**config.mk**
```make
export PLATFORM = asap7
export DESIGN_NAME = alu24_issue
export DESIGN_NICKNAME = d
export VERILOG_FILES = /design/src/rtl/alu24_issue.sv
export SDC_FILE = /design/constraint.sdc
export NUM_CORES = 1
export LEC_CHECK = 0
export BUFFER_PORTS_ARGS = -buffer_cell BUFx2_ASAP7_75t_R
export CAP_MARGIN = 20
export CORE_MARGIN = 1
export CORE_UTILIZATION = 62
export CORNER = WC
export DETAILED_ROUTE_END_ITERATION = 7
export PLACE_DENSITY = 0.83
export RECOVER_POWER = 100
export SYNTH_ARGS = -nofsm -noshare
export SYNTH_HDL_FRONTEND = slang
export SYNTH_SLANG_ARGS = --single-unit
```
**constraint.sdc**
```tcl
# times in ps, capacitances in fF
create_clock -name clk -period 940 [get_ports clk]
set_clock_uncertainty 5 [all_clocks]
set_input_delay 188 -clock clk [delete_from_list [all_inputs] [get_ports clk]]
set_output_delay 188 -clock clk [all_outputs]
set_load 10 [all_outputs]
```
**src/rtl/alu24_issue.sv**
```systemverilog
// rtl/alu24_issue.sv - issue/writeback sequencer driving a combinational 24-bit ALU
module alu24_issue #(
    parameter int DATA_W = 24,
    parameter int REG_N  = 16
) (
    input  logic                      clk,
    input  logic                      rst,
    input  logic                      in_valid,
    output logic                      in_ready,
    input  logic [2:0]                in_aluop,
    input  logic [$clog2(REG_N)-1:0]  in_rs,
    input  logic [$clog2(REG_N)-1:0]  in_rt,
    input  logic [$clog2(REG_N)-1:0]  in_rd,
    input  logic [DATA_W-1:0]         in_imm,
    input  logic                      in_use_imm,
    input  logic                      in_reg_write,
    input  logic                      in_is_beq,
    output logic [DATA_W-1:0]         alu_a,
    output logic [DATA_W-1:0]         alu_b,
    output logic [2:0]                alu_op,
    input  logic [DATA_W-1:0]         alu_y,
    input  logic                      alu_z,
    output logic                      wb_valid,
    output logic [$clog2(REG_N)-1:0]  wb_rd,
    output logic [DATA_W-1:0]         wb_data,
    output logic                      br_taken,
    input  logic [$clog2(REG_N)-1:0]  dbg_addr,
    output logic [DATA_W-1:0]         dbg_data
);
    localparam int AW = $clog2(REG_N);

    typedef enum logic [1:0] {
        S_IDLE = 2'd0,
        S_EXEC = 2'd1,
        S_WB   = 2'd2
    } state_t;

    state_t              state_q, state_d;
    logic [DATA_W-1:0]   rf_q [REG_N];
    logic [DATA_W-1:0]   alu_a_q, alu_b_q, wb_data_q;
    logic [2:0]          alu_op_q;
    logic [AW-1:0]       rd_q;
    logic                reg_write_q, is_beq_q, z_q;
    logic                accept;
    logic [DATA_W-1:0]   rs_val, rt_val;

    // r0 is hardwired to zero on every read port.
    assign rs_val   = (in_rs == '0)    ? '0 : rf_q[in_rs];
    assign rt_val   = (in_rt == '0)    ? '0 : rf_q[in_rt];
    assign dbg_data = (dbg_addr == '0) ? '0 : rf_q[dbg_addr];

    assign accept = (state_q == S_IDLE) && in_valid;

    always_ff @(posedge clk) begin
        if (rst) begin
            state_q <= S_IDLE;
        end else begin
            state_q <= state_d;
        end
    end

    always_comb begin
        state_d = state_q;
        case (state_q)
            S_IDLE:  if (in_valid) state_d = S_EXEC;
            S_EXEC:  state_d = S_WB;
            S_WB:    state_d = S_IDLE;
            default: state_d = S_IDLE;
        endcase
    end

    always_comb begin
        in_ready = 1'b0;
        wb_valid = 1'b0;
        br_taken = 1'b0;
        case (state_q)
            S_IDLE:  in_ready = !rst;
            S_WB: begin
                wb_valid = 1'b1;
                br_taken = is_beq_q && z_q;
            end
            default: ;
        endcase
    end

    always_ff @(posedge clk) begin
        if (rst) begin
            alu_a_q     <= '0;
            alu_b_q     <= '0;
            alu_op_q    <= 3'b000;
            rd_q        <= '0;
            reg_write_q <= 1'b0;
            is_beq_q    <= 1'b0;
            wb_data_q   <= '0;
            z_q         <= 1'b0;
            for (int i = 0; i < REG_N; i++) begin
                rf_q[i] <= '0;
            end
        end else begin
            if (accept) begin
                alu_a_q     <= rs_val;
                rd_q        <= in_rd;
                is_beq_q    <= in_is_beq;
                // A branch never writes back, whatever the decoder says.
                reg_write_q <= in_reg_write && !in_is_beq;
                if (in_is_beq) begin
                    // Add the negated rt so the ALU zero flag reports rs == rt.
                    alu_op_q <= 3'b000;
                    alu_b_q  <= ~rt_val + DATA_W'(1);
                end else begin
                    alu_op_q <= in_aluop;
                    alu_b_q  <= in_use_imm ? in_imm : rt_val;
                end
            end
            if (state_q == S_EXEC) begin
                wb_data_q <= alu_y;
                z_q       <= alu_z;
            end
            if ((state_q == S_WB) && reg_write_q && (rd_q != '0)) begin
                rf_q[rd_q] <= wb_data_q;
            end
        end
    end

    assign alu_a   = alu_a_q;
    assign alu_b   = alu_b_q;
    assign alu_op  = alu_op_q;
    assign wb_rd   = rd_q;
    assign wb_data = wb_data_q;

endmodule

```
# Word-level counts from Yosys, hierarchy flattened

Memory sizes are Yosys's and may differ from the RTL's.
Cells that the tools add are included.

Logic and storage cells: 47
Bits in writable memories: 384
Input bits: 74
Output and inout bits: 106
Bits in registers: 84
Memories: 1

Eq/ne operators: 3
Bitwise gates (word level): 1
Add/subtract/negate cells: 1
Muxes and demuxes: 19
Reductions and logical operators: 13

Memory list:

| memory | depth | bits a word | rd ports | clocked after Yosys merged registers in | write ports | RTL line | source |
|---|---|---|---|---|---|---|---|
| rf_q   | 16    | 24          | 3        | 0                                       | 16          | 39       | `logic [DATA_W-1:0] rf_q [REG_N];` |

Operator list:

| operator                                                               | number |
|---|---|
| 24-bit 2-to-1 mux                                                      | 6 |
| 24-bit by 1-bit adder with 24-bit output (second input constant)       | 1 |
| 24-bit inverter                                                        | 1 |
| 24-bit OR reduction                                                    | 1 |
| 4-bit zero test                                                        | 3 |
| 1-bit 2-to-1 mux                                                       | 9 |
| 1-bit logical AND                                                      | 5 |
| 4-bit 2-to-1 mux                                                       | 1 |
| 2-bit case mux with 2 select lines                                     | 1 |
| 4-bit nonzero test                                                     | 1 |
| 3-bit 2-to-1 mux                                                       | 1 |
| 2-bit by 1-bit equality test with 1-bit output (second input constant) | 1 |
| 2-bit equality test (second input constant)                            | 1 |
| 1-bit zero test                                                        | 2 |
| 2-bit zero test                                                        | 1 |
| 2-bit 2-to-1 mux                                                       | 1 |
| 2-bit inequality test (second input constant)                          | 1 |

# Longest topological paths before layout

Gate-level depths: netlist of run 1.

Word-level depth: 8
Mapped depth: 14
Mapped depth without buffers: 8

# Worst setup path before layout of run 1

No wires, ideal clock.

Path type: input to register
Start: input port in_rt[2]
End: register alu_b_q[13], in the netlist alu_b[13]
Path buffers: 4
Data required time: 927.1 ps
Library setup time: 7.9 ps
Cell stages on the path: 11
Data arrival time: 746.3 ps
Setup slack: 180.8 ps
Cells stage by stage: BUFx3 INVx1 BUFx2 OR3x1 AO32x1 BUFx2 OR5x1 OR4x1 OA221x2 OA211x2 BUFx6f

Longest elaborated chain between the ends: 5
Elaborated cells between the ends (all ways): 7
Classes of those cells: add/sub: 1; mux: 3; bitwise: 1; reduce/logical: 1; memory: 1

RTL lines:

| what                                                              | RTL line | source |
|---|---|---|
| from (decl)                                                       | 12       | `input logic [$clog2(REG_N)-1:0] in_rt,` |
| memory read 16 x 24 bit / 4-bit zero test (equally long branches) | --       |  |
| 24-bit 2-to-1 mux (*)                                             | 49       | `assign rt_val = (in_rt == '0) ? '0 : rf_q[in_rt];` |
| 24-bit inverter                                                   | 109      | `alu_b_q <= ~rt_val + DATA_W'(1);` |
| 24-bit by 1-bit adder with 24-bit output                          | 109      |  |
| 24-bit 2-to-1 mux (*)                                             | 106      | `if (in_is_beq) begin` |
| to (signal assigned)                                              | 109      |  |
| to (signal assigned)                                              | 112      | `alu_b_q <= in_use_imm ? in_imm : rt_val;` |
| to (decl)                                                         | 40       | `logic [DATA_W-1:0] alu_a_q, alu_b_q, wb_data_q;` |

Mark *: on every way between the ends. The rest lies on a longest branch, timed or not.
A chain may end at the register's enable or synchronous reset.

# Worst setup path after layout of run 1

Start: input port dbg_addr[0]
End: output port dbg_data[11]

Longest elaborated chain between the ends: 2
Elaborated cells between the ends (all ways): 3
Classes of those cells: mux: 1; reduce/logical: 1; memory: 1

RTL lines:

| what                                                              | RTL line | source |
|---|---|---|
| from (decl)                                                       | 27       | `input logic [$clog2(REG_N)-1:0] dbg_addr,` |
| memory read 16 x 24 bit / 4-bit zero test (equally long branches) | --       |  |
| 24-bit 2-to-1 mux (*)                                             | 50       | `assign dbg_data = (dbg_addr == '0) ? '0 : rf_q[dbg_addr];` |
| to (decl)                                                         | 28       | `output logic [DATA_W-1:0] dbg_data` |

Marked as above.

==> impl_summary.txt, run 1 <==
----------------------------------------------------
[Setup path]
  Endpoint type of the worst setup path ... output port
  Required time of the worst setup path ... approximately 750 ps
  Classification of the worst setup path ... primary input to output port
  Biggest fanout along the worst timing path ... 73
  Critical path startpoint ... dbg_addr[0]
  Startpoint kind of the worst setup timing path ... primary input
  Arr. time, crit path ... roughly 700 ps
  Worst flop-to-flop path startpoint ... state_q[1]
  Endpoint of the worst-slack reg-to-reg timing path ... rf_q[5][22]
  Reg2reg path depth ... 8
  Slack of the worst reg-to-reg path ... approximately 280 ps

[Die]
  Effective utilization at floorplan ... 62.45%
  Number of placed I/O pins ... 180
  Site Rows ... 98
  Die Footprint ... about 820 um^2
  Core Region ... 703.0 um^2
  Die Y ... roughly 29 um
  Horizontal die dimension ... between 20 and 30 um

[CTS]
  Clock slew at the register clock pins of the worst setup and hold paths ... roughly 27 ps
  # H-tree levels ... 1
  CTS tree ... done
  Cts repair resizes ... 0
  Number of buffers created by CTS ... 27
  Num Clock Sinks ... ~440
  Max Root-Sink Buffers ... 3
  CTS root buf ... BUFx8
  Insertion delay of the later-clocked pin in the worst-skew pair ... roughly 150 ps
  Postcts setup bufs ... 0
  CTS Hold Buffers Added ... 0

[Timing]
  RSZ-0062 raised after global routing ... no
  Worst slew slack as a fraction of its limit ... -63.32%
  Slew at the pin with the worst max-slew slack ... ~520 ps
  Finish-stage setup viols ... 0
  Final-report max-slew violation count ... about 300
  Period utilization ... a little over nine tenths
  Achievable clock frequency ... between 1 and 1.5 GHz
  Final min period ... just under 900 ps
  Smallest setup slack after layout ... about 47 ps
  Setup Total Neg Slack ... 0 ps
  Final hold vios ... 0
  Worst Hold Margin ... approximately 70 ps

[Placement]
  Placed cell count ... between 3000 and 4000
  Number of buffers inserted by port buffering ... 179
  Post-detailed-placement half-perimeter wirelength ... roughly 8800 um
  GP Congestion ... 0.6313
  Worst setup slack before clock tree synthesis ... about 53 ps

[Finish]
  FILL cells ... between 3000 and 4000
  Number of nets in the layout ... about 3700
  Share of cells above drive strength 1 ... 29.84%
  N_diodes ... 0
  Combined area of the multi-input logic cells ... roughly 260 um^2
  Relative area change from synthesis to final layout ... 2.308%
  Register area ... ~130 um^2
  Finished Layout Cells ... 3922

[Detailed routing]
  ANT nets after route ... 0
  Wire length on M3 ... between 6000 and 7000 um
  Routed length on M4 ... just under 3000 um
  Via count ... roughly 38000
  M2 Wirelength ... roughly 3800 um
  Average via count per standard cell ... 9.613
  Detailed Route Iter0 Violations ... about 1300
  WL per Instance ... between 3 and 4 um
  Number of detailed-routing iterations run before antenna repair ... 5
  DRC violations left ... 0
  Post-detailed-routing wire length ... between 10000 and 15000 um

[Run status]
  Violated checks ... max-slew violations
  Result of the run ... complete, but fails checks

[Global route]
  Wire length of the first global-routing pass ... around 19000 um
  Total track usage ... between 10% and 20%
  Maximum number of pins on one net before global-route repair ... 102
  Total congestion overflow after global routing ... 0
  Via count of the first global-routing pass ... ~31000

[Power and ir drop]
  Final total power ... 1.073 mW
  Total power per unit cell area ... between 2000 and 2500 nW/um^2
  Clock share of power ... 34.4%
  Switching power ... between 0.3 and 0.4 mW
  Internal cell power ... between 0.7 and 0.8 mW
  Sequential cell fraction of total power ... between 40 and 50%
  Leak pwr ... 5673 nW
  Sw frac ... between 30% and 40%
  Combinational Power Share ... between 20% and 30%
  Worst supply voltage drop on vdd ... approximately 2.6 mV

[Yosys]
  Mean instance size in the synthesized netlist ... 0.1167 um^2
  Synth Warn # ... 1
  Post-synthesis instance total ... about 3800
  Part of the Yosys area used for sequential elements ... between 20 and 30%
  Synthesized Nets ... 3836
  Top_reg_cell synth ... DFFHQNx1
  Proportion of register bits with asynchronous set or reset after synthesis ... 0%
  Number of synthesized register bits ... between 400 and 500
  Synth unique cells ... 39
  Cell area after synthesis ... 439.0 um^2

[Hold path]
  Worst hold path depth ... 2
  Endpoint of the worst hold path ... state_q[0]
  Start point of the worst min-delay path ... in_valid
  Path class of the lowest-slack min-delay path ... primary input to register

[Flow run]
  Number of max-capacitance violations reported ... 0

----------------------------------------------------
[cells by family after synthesis]
logic type	after synthesis	share of synthesized area, %
AO/OA/AOI/OAI	1218	32.50
XOR/XNOR	6	0.2192
buffers and inverters	754	10.87
flip-flops	444	29.49
AND/OR/NAND/NOR	1340	26.92
[worst max path at each step]
stage | endpoint | slack [ps] | depth (start not counted)
3_3_place_gp | alu_b[13] | 56 | 10
4_1_cts | dbg_data[5] | 121 | 7
2_1_floorplan | alu_b[13] | 181 | 11
6_report | dbg_data[11] | 47 | 7
5_1_grt | dbg_data[11] | 73 | 7
3_5_place_dp | alu_b[13] | 53 | 10
[routing by layer]
| layer | vias up | share of wire, % | global-route usage [%] |
|---|---|---|---|
| M1 | 13010 | - | - |
| M2 | 19790 | 28 | 41.85 |
| M3 | 4339 | 46 | 36.58 |
| M4 | 528 | 22 | 9.229 |
| M5 | 34 | 3.9 | 4.494 |
| M6 | 6 | 0.27 | 0.2024 |
| M7 | - | 0.074 | 0.09492 |
[worst max-delay path, cell delays in order]
cell and delay (ps):
BUFx8 52, BUFx2 115, NAND2x1 22, OA211x2 60, OR3x1 50, AO33x2 72, BUFx2 63
[cells in the final DEF, fill, tap and decap left out, types with 72 or more instances in the layout]
cell type | Yosys | layout
OR3x1 | 590 | 590
OA211x2 | 496 | 496
NAND2x1 | 471 | 471
DFFHQNx1 | 444 | 444
OAI21x1 | 378 | 378
INVx1 | 309 | 304
BUFx2 | 413 | 269
AO21x1 | 123 | 123
AND2x2 | 86 | 86
OA21x2 | 72 | 72
[power by group through the flow]
stage                     clock network, mW  registers, mW  logic, mW
after floorplan                           0          0.469      0.208
after global placement                    0          0.469      0.242
after detailed placement                  0          0.470      0.244
after CTS                             0.365          0.455      0.244
after global routing                  0.378          0.454      0.254
final                                 0.369          0.454      0.249
[synthesized netlist by cell type (29+ instances only)]
library cell | n | area [um^2]
AND2x2 | 86 | 7.523
AND3x1 | 67 | 5.861
AO21x1 | 123 | 10.76
AO32x1 | 29 | 3.383
BUFx2 | 413 | 30.11
DFFHQNx1 | 444 | 129.5
INVx1 | 309 | 13.52
NAND2x1 | 471 | 41.20
NOR2x1 | 67 | 5.861
OA211x2 | 496 | 57.85
OA21x2 | 72 | 7.348
OAI21x1 | 378 | 44.09
OR2x2 | 32 | 2.799
OR3x1 | 590 | 51.61
[cell type report]
type	count	share of cell area, %
clock buffers	42	2.493
inverters	311	3.061
well taps	246	1.597
clock inverters	7	0.2532
flip-flops and latches	444	28.83
repair buffers	308	5.476
multi-input cells	2564	58.29
[flip-flops by register name, summed over array words and instances, names as in the netlist, 2 cells and up]
name,cells
wb_rd,4
alu_b,24
rf_q,360
wb_data,24
alu_op,3
state_q,2
alu_a,24
[metrics by stage]
stage / utilization [%] / cell area (um^2)
2_1_floorplan: - / 439.0
3_3_place_gp: 62.24 / 437.5
3_5_place_dp: 62.24 / 437.5
4_1_cts: 64.00 / 449.9
5_1_grt: 63.89 / 449.2
6_report: 63.89 / 449.2
Note: power is estimated with default switching activity, not from simulation.
==> run 2, diff against run 1 <==
--- a/config.mk
+++ b/config.mk
@@ -5,13 +5,13 @@
 export SDC_FILE = /design/constraint.sdc
 export NUM_CORES = 1
 export LEC_CHECK = 0
+export ABC_AREA = 1
 export BUFFER_PORTS_ARGS = -buffer_cell BUFx2_ASAP7_75t_R
 export CAP_MARGIN = 20
 export CORE_MARGIN = 1
-export CORE_UTILIZATION = 62
+export CORE_UTILIZATION = 30
 export CORNER = WC
 export DETAILED_ROUTE_END_ITERATION = 7
-export PLACE_DENSITY = 0.83
 export RECOVER_POWER = 100
 export SYNTH_ARGS = -nofsm -noshare
 export SYNTH_HDL_FRONTEND = slang
==> impl_summary.txt, run 2 <==
----------------------------------------------------
[CTS]
  Postcts setup bufs ... 0
  Num Clock Sinks ... around 440
  CTS Hold Buffers Added ... 0
  Clock slew at the register clock pins of the worst setup and hold paths ... ~25 ps
  # H-tree levels ... 1
  Max Root-Sink Buffers ... 3
  Insertion delay of the later-clocked pin in the worst-skew pair ... roughly 150 ps
  Cts repair resizes ... 0
  CTS root buf ... BUFx8
  CTS tree ... done
  Number of buffers created by CTS ... 29

[Setup path]
  Worst path bufs/invs ... 4
  Crit. path cell count ... 9
  Classification of the worst setup path ... primary input to output port
  Dominant delay contributor by cell family on the critical path ... buffers and inverters
  Endpoint of the worst-slack reg-to-reg timing path ... rf_q[5][8]
  Startpoint kind of the worst setup timing path ... primary input
  Slowest cell on the critical path ... BUFx2
  Required time of the worst setup path ... around 750 ps
  Critical path startpoint ... dbg_addr[1]
  Largest incremental delay on the critical path ... roughly 100 ps
  Most numerous cell on the critical path ... BUFx2
  Reg2reg path depth ... 7
  Crit path cell chain ... BUFx2 > INVx1 > BUFx2 > AO21x1 > AO21x1 > OA211x2 > NOR2x1 > AO32x1 > BUFx2
  Endpoint type of the worst setup path ... output port
  Arr. time, crit path ... 709 ps
  Worst flop-to-flop path startpoint ... state_q[0]
  Slack of the worst reg-to-reg path ... around 170 ps
  Biggest fanout along the worst timing path ... 20
  Worst Setup EP ... dbg_data[10]

[Power and ir drop]
  Internal cell power ... between 0.7 and 0.8 mW
  Leak pwr ... between 4000 and 5000 nW
  Sw frac ... 32.50%
  Clock share of power ... around a third
  Sequential cell fraction of total power ... about 42%
  Combinational Power Share ... 22.7%
  Final total power ... 1.074 mW
  Worst supply voltage drop on vdd ... 1.451 mV
  Switching power ... about 0.35 mW
  Total power per unit cell area ... between 2000 and 2500 nW/um^2

[Placement]
  GP Congestion ... 0.6093
  Post-detailed-placement half-perimeter wirelength ... between 10000 and 15000 um
  Worst setup slack before clock tree synthesis ... ~86 ps
  Number of buffers inserted by port buffering ... roughly 180

[Finish]
  Share of cells above drive strength 1 ... 22.08%
  Combined area of the multi-input logic cells ... around 250 um^2
  Number of flip-flops in the largest register ... 360
  Commonest non-fill, non-tap cell in the layout ... INVx1
  Number of nets in the layout ... 3655
  Relative area change from synthesis to final layout ... -1.940%
  Most used cells in the layout excluding fill and tap cells ... 506 x INVx1, 444 x DFFHQNx1, 367 x AO32x1, 327 x AO21x1, 315 x NOR2x1
  FILL cells ... 7077
  N_diodes ... 0
  Register area ... about 130 um^2
  Reg with most FFs ... rf_q

[Detailed routing]
  Post-detailed-routing wire length ... about 16000 um
  Via count ... between 30000 and 40000
  DRC violations left ... 0
  WL per Instance ... 4.121 um
  Detailed Route Iter0 Violations ... between 900 and 1000
  Average via count per standard cell ... between 9 and 10
  Number of detailed-routing iterations run before antenna repair ... 6
  ANT nets after route ... 0

[Yosys]
  Proportion of register bits with asynchronous set or reset after synthesis ... 0%
  Most area-consuming cells after synthesis ... DFFHQNx1 29%, BUFx2 11%, AO32x1 9.4%
  Synthesized Nets ... approximately 4100
  Top_reg_cell synth ... DFFHQNx1
  Part of the Yosys area used for sequential elements ... ~29%
  Most used standard cells in the synthesized netlist ... 671 x BUFx2, 510 x INVx1, 444 x DFFHQNx1, 367 x AO32x1, 327 x AO21x1
  Number of synthesized register bits ... around 440
  Cell area after synthesis ... approximately 450 um^2
  Post-synthesis instance total ... roughly 4000
  Synth unique cells ... 37
  Synth Warn # ... 1
  Top-area cell type share of the netlist area ... 28.57%
  Most frequent cell after synthesis ... BUFx2
  Top cell type by total area after synthesis ... DFFHQNx1
  Mean instance size in the synthesized netlist ... between 0.1 and 0.15 um^2

[Timing]
  Period utilization ... a little over nine tenths
  Smallest setup slack after layout ... about 38 ps
  Achievable clock frequency ... around 1.1 GHz
  Final min period ... approximately 900 ps
  Final hold vios ... 0
  Worst slew slack as a fraction of its limit ... -39.48%
  Slew at the pin with the worst max-slew slack ... roughly 450 ps
  Final-report max-slew violation count ... between 300 and 400
  RSZ-0062 raised after global routing ... no
  Setup Total Neg Slack ... 0 ps
  Finish-stage setup viols ... 0

[Run status]
  Result of the run ... complete, but fails checks
  Violated checks ... max-slew violations

[Die]
  Die Footprint ... around 1700 um^2
  Core Region ... 1499 um^2
  Number of placed I/O pins ... 180
  Horizontal die dimension ... a little over 40 um
  Site Rows ... around 140
  Effective utilization at floorplan ... ~30%
  Die Y ... slightly above 40 um

[Global route]
  Total track usage ... between 10 and 15%
  Via count of the first global-routing pass ... ~31000
  Maximum number of pins on one net before global-route repair ... 77
  Total congestion overflow after global routing ... 0
  Wire length of the first global-routing pass ... about 22000 um

[Flow run]
  Number of max-capacitance violations reported ... 0

[Hold path]
  Path class of the lowest-slack min-delay path ... primary input to register

----------------------------------------------------
## run 2: cell count changes in the layout (fill, tap and decap cells not counted), sizes merged, moves of 190 or more
cell,before,now
OR3,590,11
OA211,496,66
AO32,29,367
NOR2,68,318
NAND2,471,238
INV,316,527
AO21,123,327
OA21,72,262
OAI21,378,188
## run 2: worst min-delay path by stage
stage                        start  endpoint  slack (ps)  cells past startpoint
final                     in_rd[0]  wb_rd[0]          68                      2
after floorplan           alu_b[1]  alu_b[1]          81                      1
after global placement    alu_b[1]  alu_b[1]          85                      1
after global routing      in_rd[1]  wb_rd[1]          58                      2
after CTS                 in_rd[0]  wb_rd[0]          59                      2
after detailed placement  alu_b[1]  alu_b[1]          86                      1
## run 2: layer usage
| metal | vias to the layer above | routed length, um | track usage (%) |
|---|---|---|---|
| M6 | 0 | 3 | 0 |
| M2 | 20990 | 5616 | 25.66 |
| M7 | - | 0 | 0 |
| M5 | 5 | 441 | 1.894 |
| M4 | 367 | 2783 | 5.296 |
| M3 | 3878 | 7471 | 22.04 |
| M1 | 12740 | - | - |
## run 2: area by class of cell
type / count / share of cell area (%)
Sequential cell: 444 / 29.13
Clock buffer: 40 / 2.448
Multi-Input combinational cell: 2289 / 55.21
Tap cell: 358 / 2.349
Inverter: 517 / 5.177
Clock inverter: 11 / 0.3117
Timing Repair Buffer: 300 / 5.374
## run 2: kinds of logic (layout without fill, tap and decap cells)
kind of cell | Yosys count | count (layout) | synth area share, %
AOI/OAI and AO/OA | 1596 | 1596 | 40.36
buffers and inverters | 1245 | 868 | 17.22
and+or+nand+nor | 692 | 692 | 13.82
DFF | 444 | 444 | 28.57
xor gates and xnor gates | 1 | 1 | 0.03861
## run 2: metrics by stage
step	cells	hold slack, ps	util (%)	cell area [um^2]
final	3959	68.20	29.64	444.4
after floorplan	3978	81.08	-	453.2
after CTS	3959	59.31	29.72	445.6
after global placement	3908	85.50	28.91	433.3
after global routing	3959	57.83	29.64	444.4
after detailed placement	3908	86.31	28.91	433.3
## run 2: power groups by stage
stage / clock [mW] / sequential [mW] / combinational (mW)
2_1_floorplan: 0 / 0.468 / 0.191
3_3_place_gp: 0 / 0.469 / 0.240
3_5_place_dp: 0 / 0.469 / 0.241
4_1_cts: 0.377 / 0.454 / 0.241
5_1_grt: 0.390 / 0.454 / 0.250
6_report: 0.377 / 0.454 / 0.244
## run 2: worst register-to-register path, delay by kind of cell, from the launching register on
kind | cells | stage delay, ps
flops | 1 | 89
compound gates | 1 | 58
buf+inv | 3 | 407
simple gates | 3 | 182
==> run 3, diff against run 2 <==
--- a/config.mk
+++ b/config.mk
@@ -9,7 +9,7 @@
 export BUFFER_PORTS_ARGS = -buffer_cell BUFx2_ASAP7_75t_R
 export CAP_MARGIN = 20
 export CORE_MARGIN = 1
-export CORE_UTILIZATION = 30
+export CORE_UTILIZATION = 45
 export CORNER = WC
 export DETAILED_ROUTE_END_ITERATION = 7
 export RECOVER_POWER = 100
==> impl_summary.txt, run 3 (synthesis results as in run 2) <==
----------------------------------------------------
[Setup path]
  Slack of the worst reg-to-reg path ... about 210 ps
  Classification of the worst setup path ... primary input to output port
  Startpoint kind of the worst setup timing path ... primary input
  Required time of the worst setup path ... 747 ps
  Dominant delay contributor by cell family on the critical path ... buffers and inverters
  Crit. path cell count ... 9
  Worst Setup EP ... dbg_data[18]
  Arr. time, crit path ... 712 ps
  Largest incremental delay on the critical path ... 124 ps
  Biggest fanout along the worst timing path ... 36
  Endpoint of the worst-slack reg-to-reg timing path ... rf_q[5][17]
  Reg2reg path depth ... 6
  Worst flop-to-flop path startpoint ... state_q[0]
  Slowest cell on the critical path ... BUFx2
  Crit path cell chain ... BUFx4 > INVx4 > NOR2x1 > BUFx2 > AO22x1 > OA21x2 > AO21x1 > AO22x1 > BUFx2
  Endpoint type of the worst setup path ... output port
  Critical path startpoint ... dbg_addr[0]
  Worst path bufs/invs ... 4

[Timing]
  RSZ-0062 raised after global routing ... no
  Setup Total Neg Slack ... 0 ps
  Slew at the pin with the worst max-slew slack ... ~600 ps
  Achievable clock frequency ... between 1 and 1.5 GHz
  Final-report max-slew violation count ... 529
  Finish-stage setup viols ... 0
  Final hold vios ... 0
  Period utilization ... between 90% and 100%
  Worst slew slack as a fraction of its limit ... -86.60%
  Final min period ... ~910 ps

[Finish]
  Commonest non-fill, non-tap cell in the layout ... INVx1
  Share of cells above drive strength 1 ... between 20% and 30%
  Cell area after layout ... ~440 um^2
  FILL cells ... roughly 5300
  Relative area change from synthesis to final layout ... -2.249%
  Most used cells in the layout excluding fill and tap cells ... 503 x INVx1, 444 x DFFHQNx1, 367 x AO32x1, 327 x AO21x1, 315 x NOR2x1
  Finished Layout Cells ... approximately 3900
  Reg with most FFs ... rf_q
  Number of flip-flops in the largest register ... between 300 and 400
  Register area ... around 130 um^2
  Number of nets in the layout ... about 3600
  Combined area of the multi-input logic cells ... approximately 250 um^2
  N_diodes ... 0

[Global route]
  Maximum number of pins on one net before global-route repair ... 95
  Via count of the first global-routing pass ... between 30000 and 40000
  Total congestion overflow after global routing ... 0
  Wire length of the first global-routing pass ... around 21000 um
  Total track usage ... between 10% and 20%

[CTS]
  CTS tree ... done
  # H-tree levels ... 1
  Insertion delay of the later-clocked pin in the worst-skew pair ... between 150 and 200 ps
  CTS root buf ... BUFx8
  Max Root-Sink Buffers ... 3
  Number of buffers created by CTS ... 29
  Clock slew at the register clock pins of the worst setup and hold paths ... ~25 ps
  Cts repair resizes ... 0
  Postcts setup bufs ... 0
  Num Clock Sinks ... 444
  CTS Hold Buffers Added ... 0

[Placement]
  Placed cell count ... approximately 3800
  Number of buffers inserted by port buffering ... 179
  Dpl cell area ... between 400 and 500 um^2
  Post-detailed-placement half-perimeter wirelength ... approximately 10000 um
  GP Congestion ... 0.6250

[Hold path]
  Path class of the lowest-slack min-delay path ... primary input to register

[Die]
  Site Rows ... ~120
  Number of placed I/O pins ... 180
  Die Y ... 33.73 um
  Core Region ... ~1000 um^2
  Effective utilization at floorplan ... between 40% and 50%
  Horizontal die dimension ... 33.73 um
  Die Footprint ... ~1100 um^2

[Detailed routing]
  WL per Instance ... between 4 and 5 um
  DRC violations left ... 0
  Average via count per standard cell ... 9.629
  Number of detailed-routing iterations run before antenna repair ... 6
  Detailed Route Iter0 Violations ... a little over 1000
  ANT nets after route ... 0
  Via count ... between 30000 and 40000
  Post-detailed-routing wire length ... 15610 um

[Power and ir drop]
  Total power per unit cell area ... 2448 nW/um^2
  Worst supply voltage drop on vdd ... roughly 1.7 mV
  Leak pwr ... 5004 nW

[Run status]
  Result of the run ... complete, but fails checks
  Violated checks ... max-slew violations

[Flow run]
  Number of max-capacitance violations reported ... 0

----------------------------------------------------
==> run 3: power by group <==
| part | switching [mW] | internal [mW] | total [mW] |
|---|---|---|---|
| Combinational | 0.165 | 0.0730 | 0.242 |
| Sequential | 0.00391 | 0.449 | 0.454 |
| Clock | 0.175 | 0.213 | 0.389 |
==> run 3: layer usage <==
metal | track usage, % | wire length (um) | vias up
M1 | - | - | 12730
M5 | 2.935 | 467 | 4
M3 | 31.37 | 7308 | 3678
M4 | 6.534 | 2590 | 362
M7 | 0 | 0 | -
M6 | 0 | 0 | 4
M2 | 35.89 | 5243 | 20690
==> run 3: worst min-delay path by stage <==
| stage | startpoint | end | slack, ps | cells past startpoint |
|---|---|---|---|---|
| 5_1_grt | in_rd[0] | wb_rd[0] | 55 | 2 |
| 2_1_floorplan | alu_b[1] | alu_b[1] | 81 | 1 |
| 6_report | in_rd[3] | wb_rd[3] | 63 | 2 |
| 3_5_place_dp | alu_b[1] | alu_b[1] | 86 | 1 |
| 4_1_cts | in_rd[0] | wb_rd[0] | 56 | 2 |
| 3_3_place_gp | alu_b[1] | alu_b[1] | 85 | 1 |
==> run 3: layout make-up <==
type                    count  share of cell area, %
clock buffers              44                  2.663
clock inverters            10                 0.2633
inverters                 517                  5.210
multi-input cells        2289                  55.39
flip-flops and latches    444                  29.23
well taps                 293                  1.929
repair buffers            294                  5.315
==> run 3: per-stage QoR <==
step / utilization (%) / setup slack, ps / hold WS (ps) / power (mW)
2_1_floorplan: - / 197.5 / 81.08 / 0.6586
3_3_place_gp: 43.04 / 82.50 / 85.37 / 0.7072
3_5_place_dp: 43.04 / 77.30 / 86.43 / 0.7072
4_1_cts: 44.33 / 79.67 / 55.67 / 1.082
5_1_grt: 44.24 / 36.13 / 55.33 / 1.104
6_report: 44.24 / 34.60 / 63.11 / 1.084
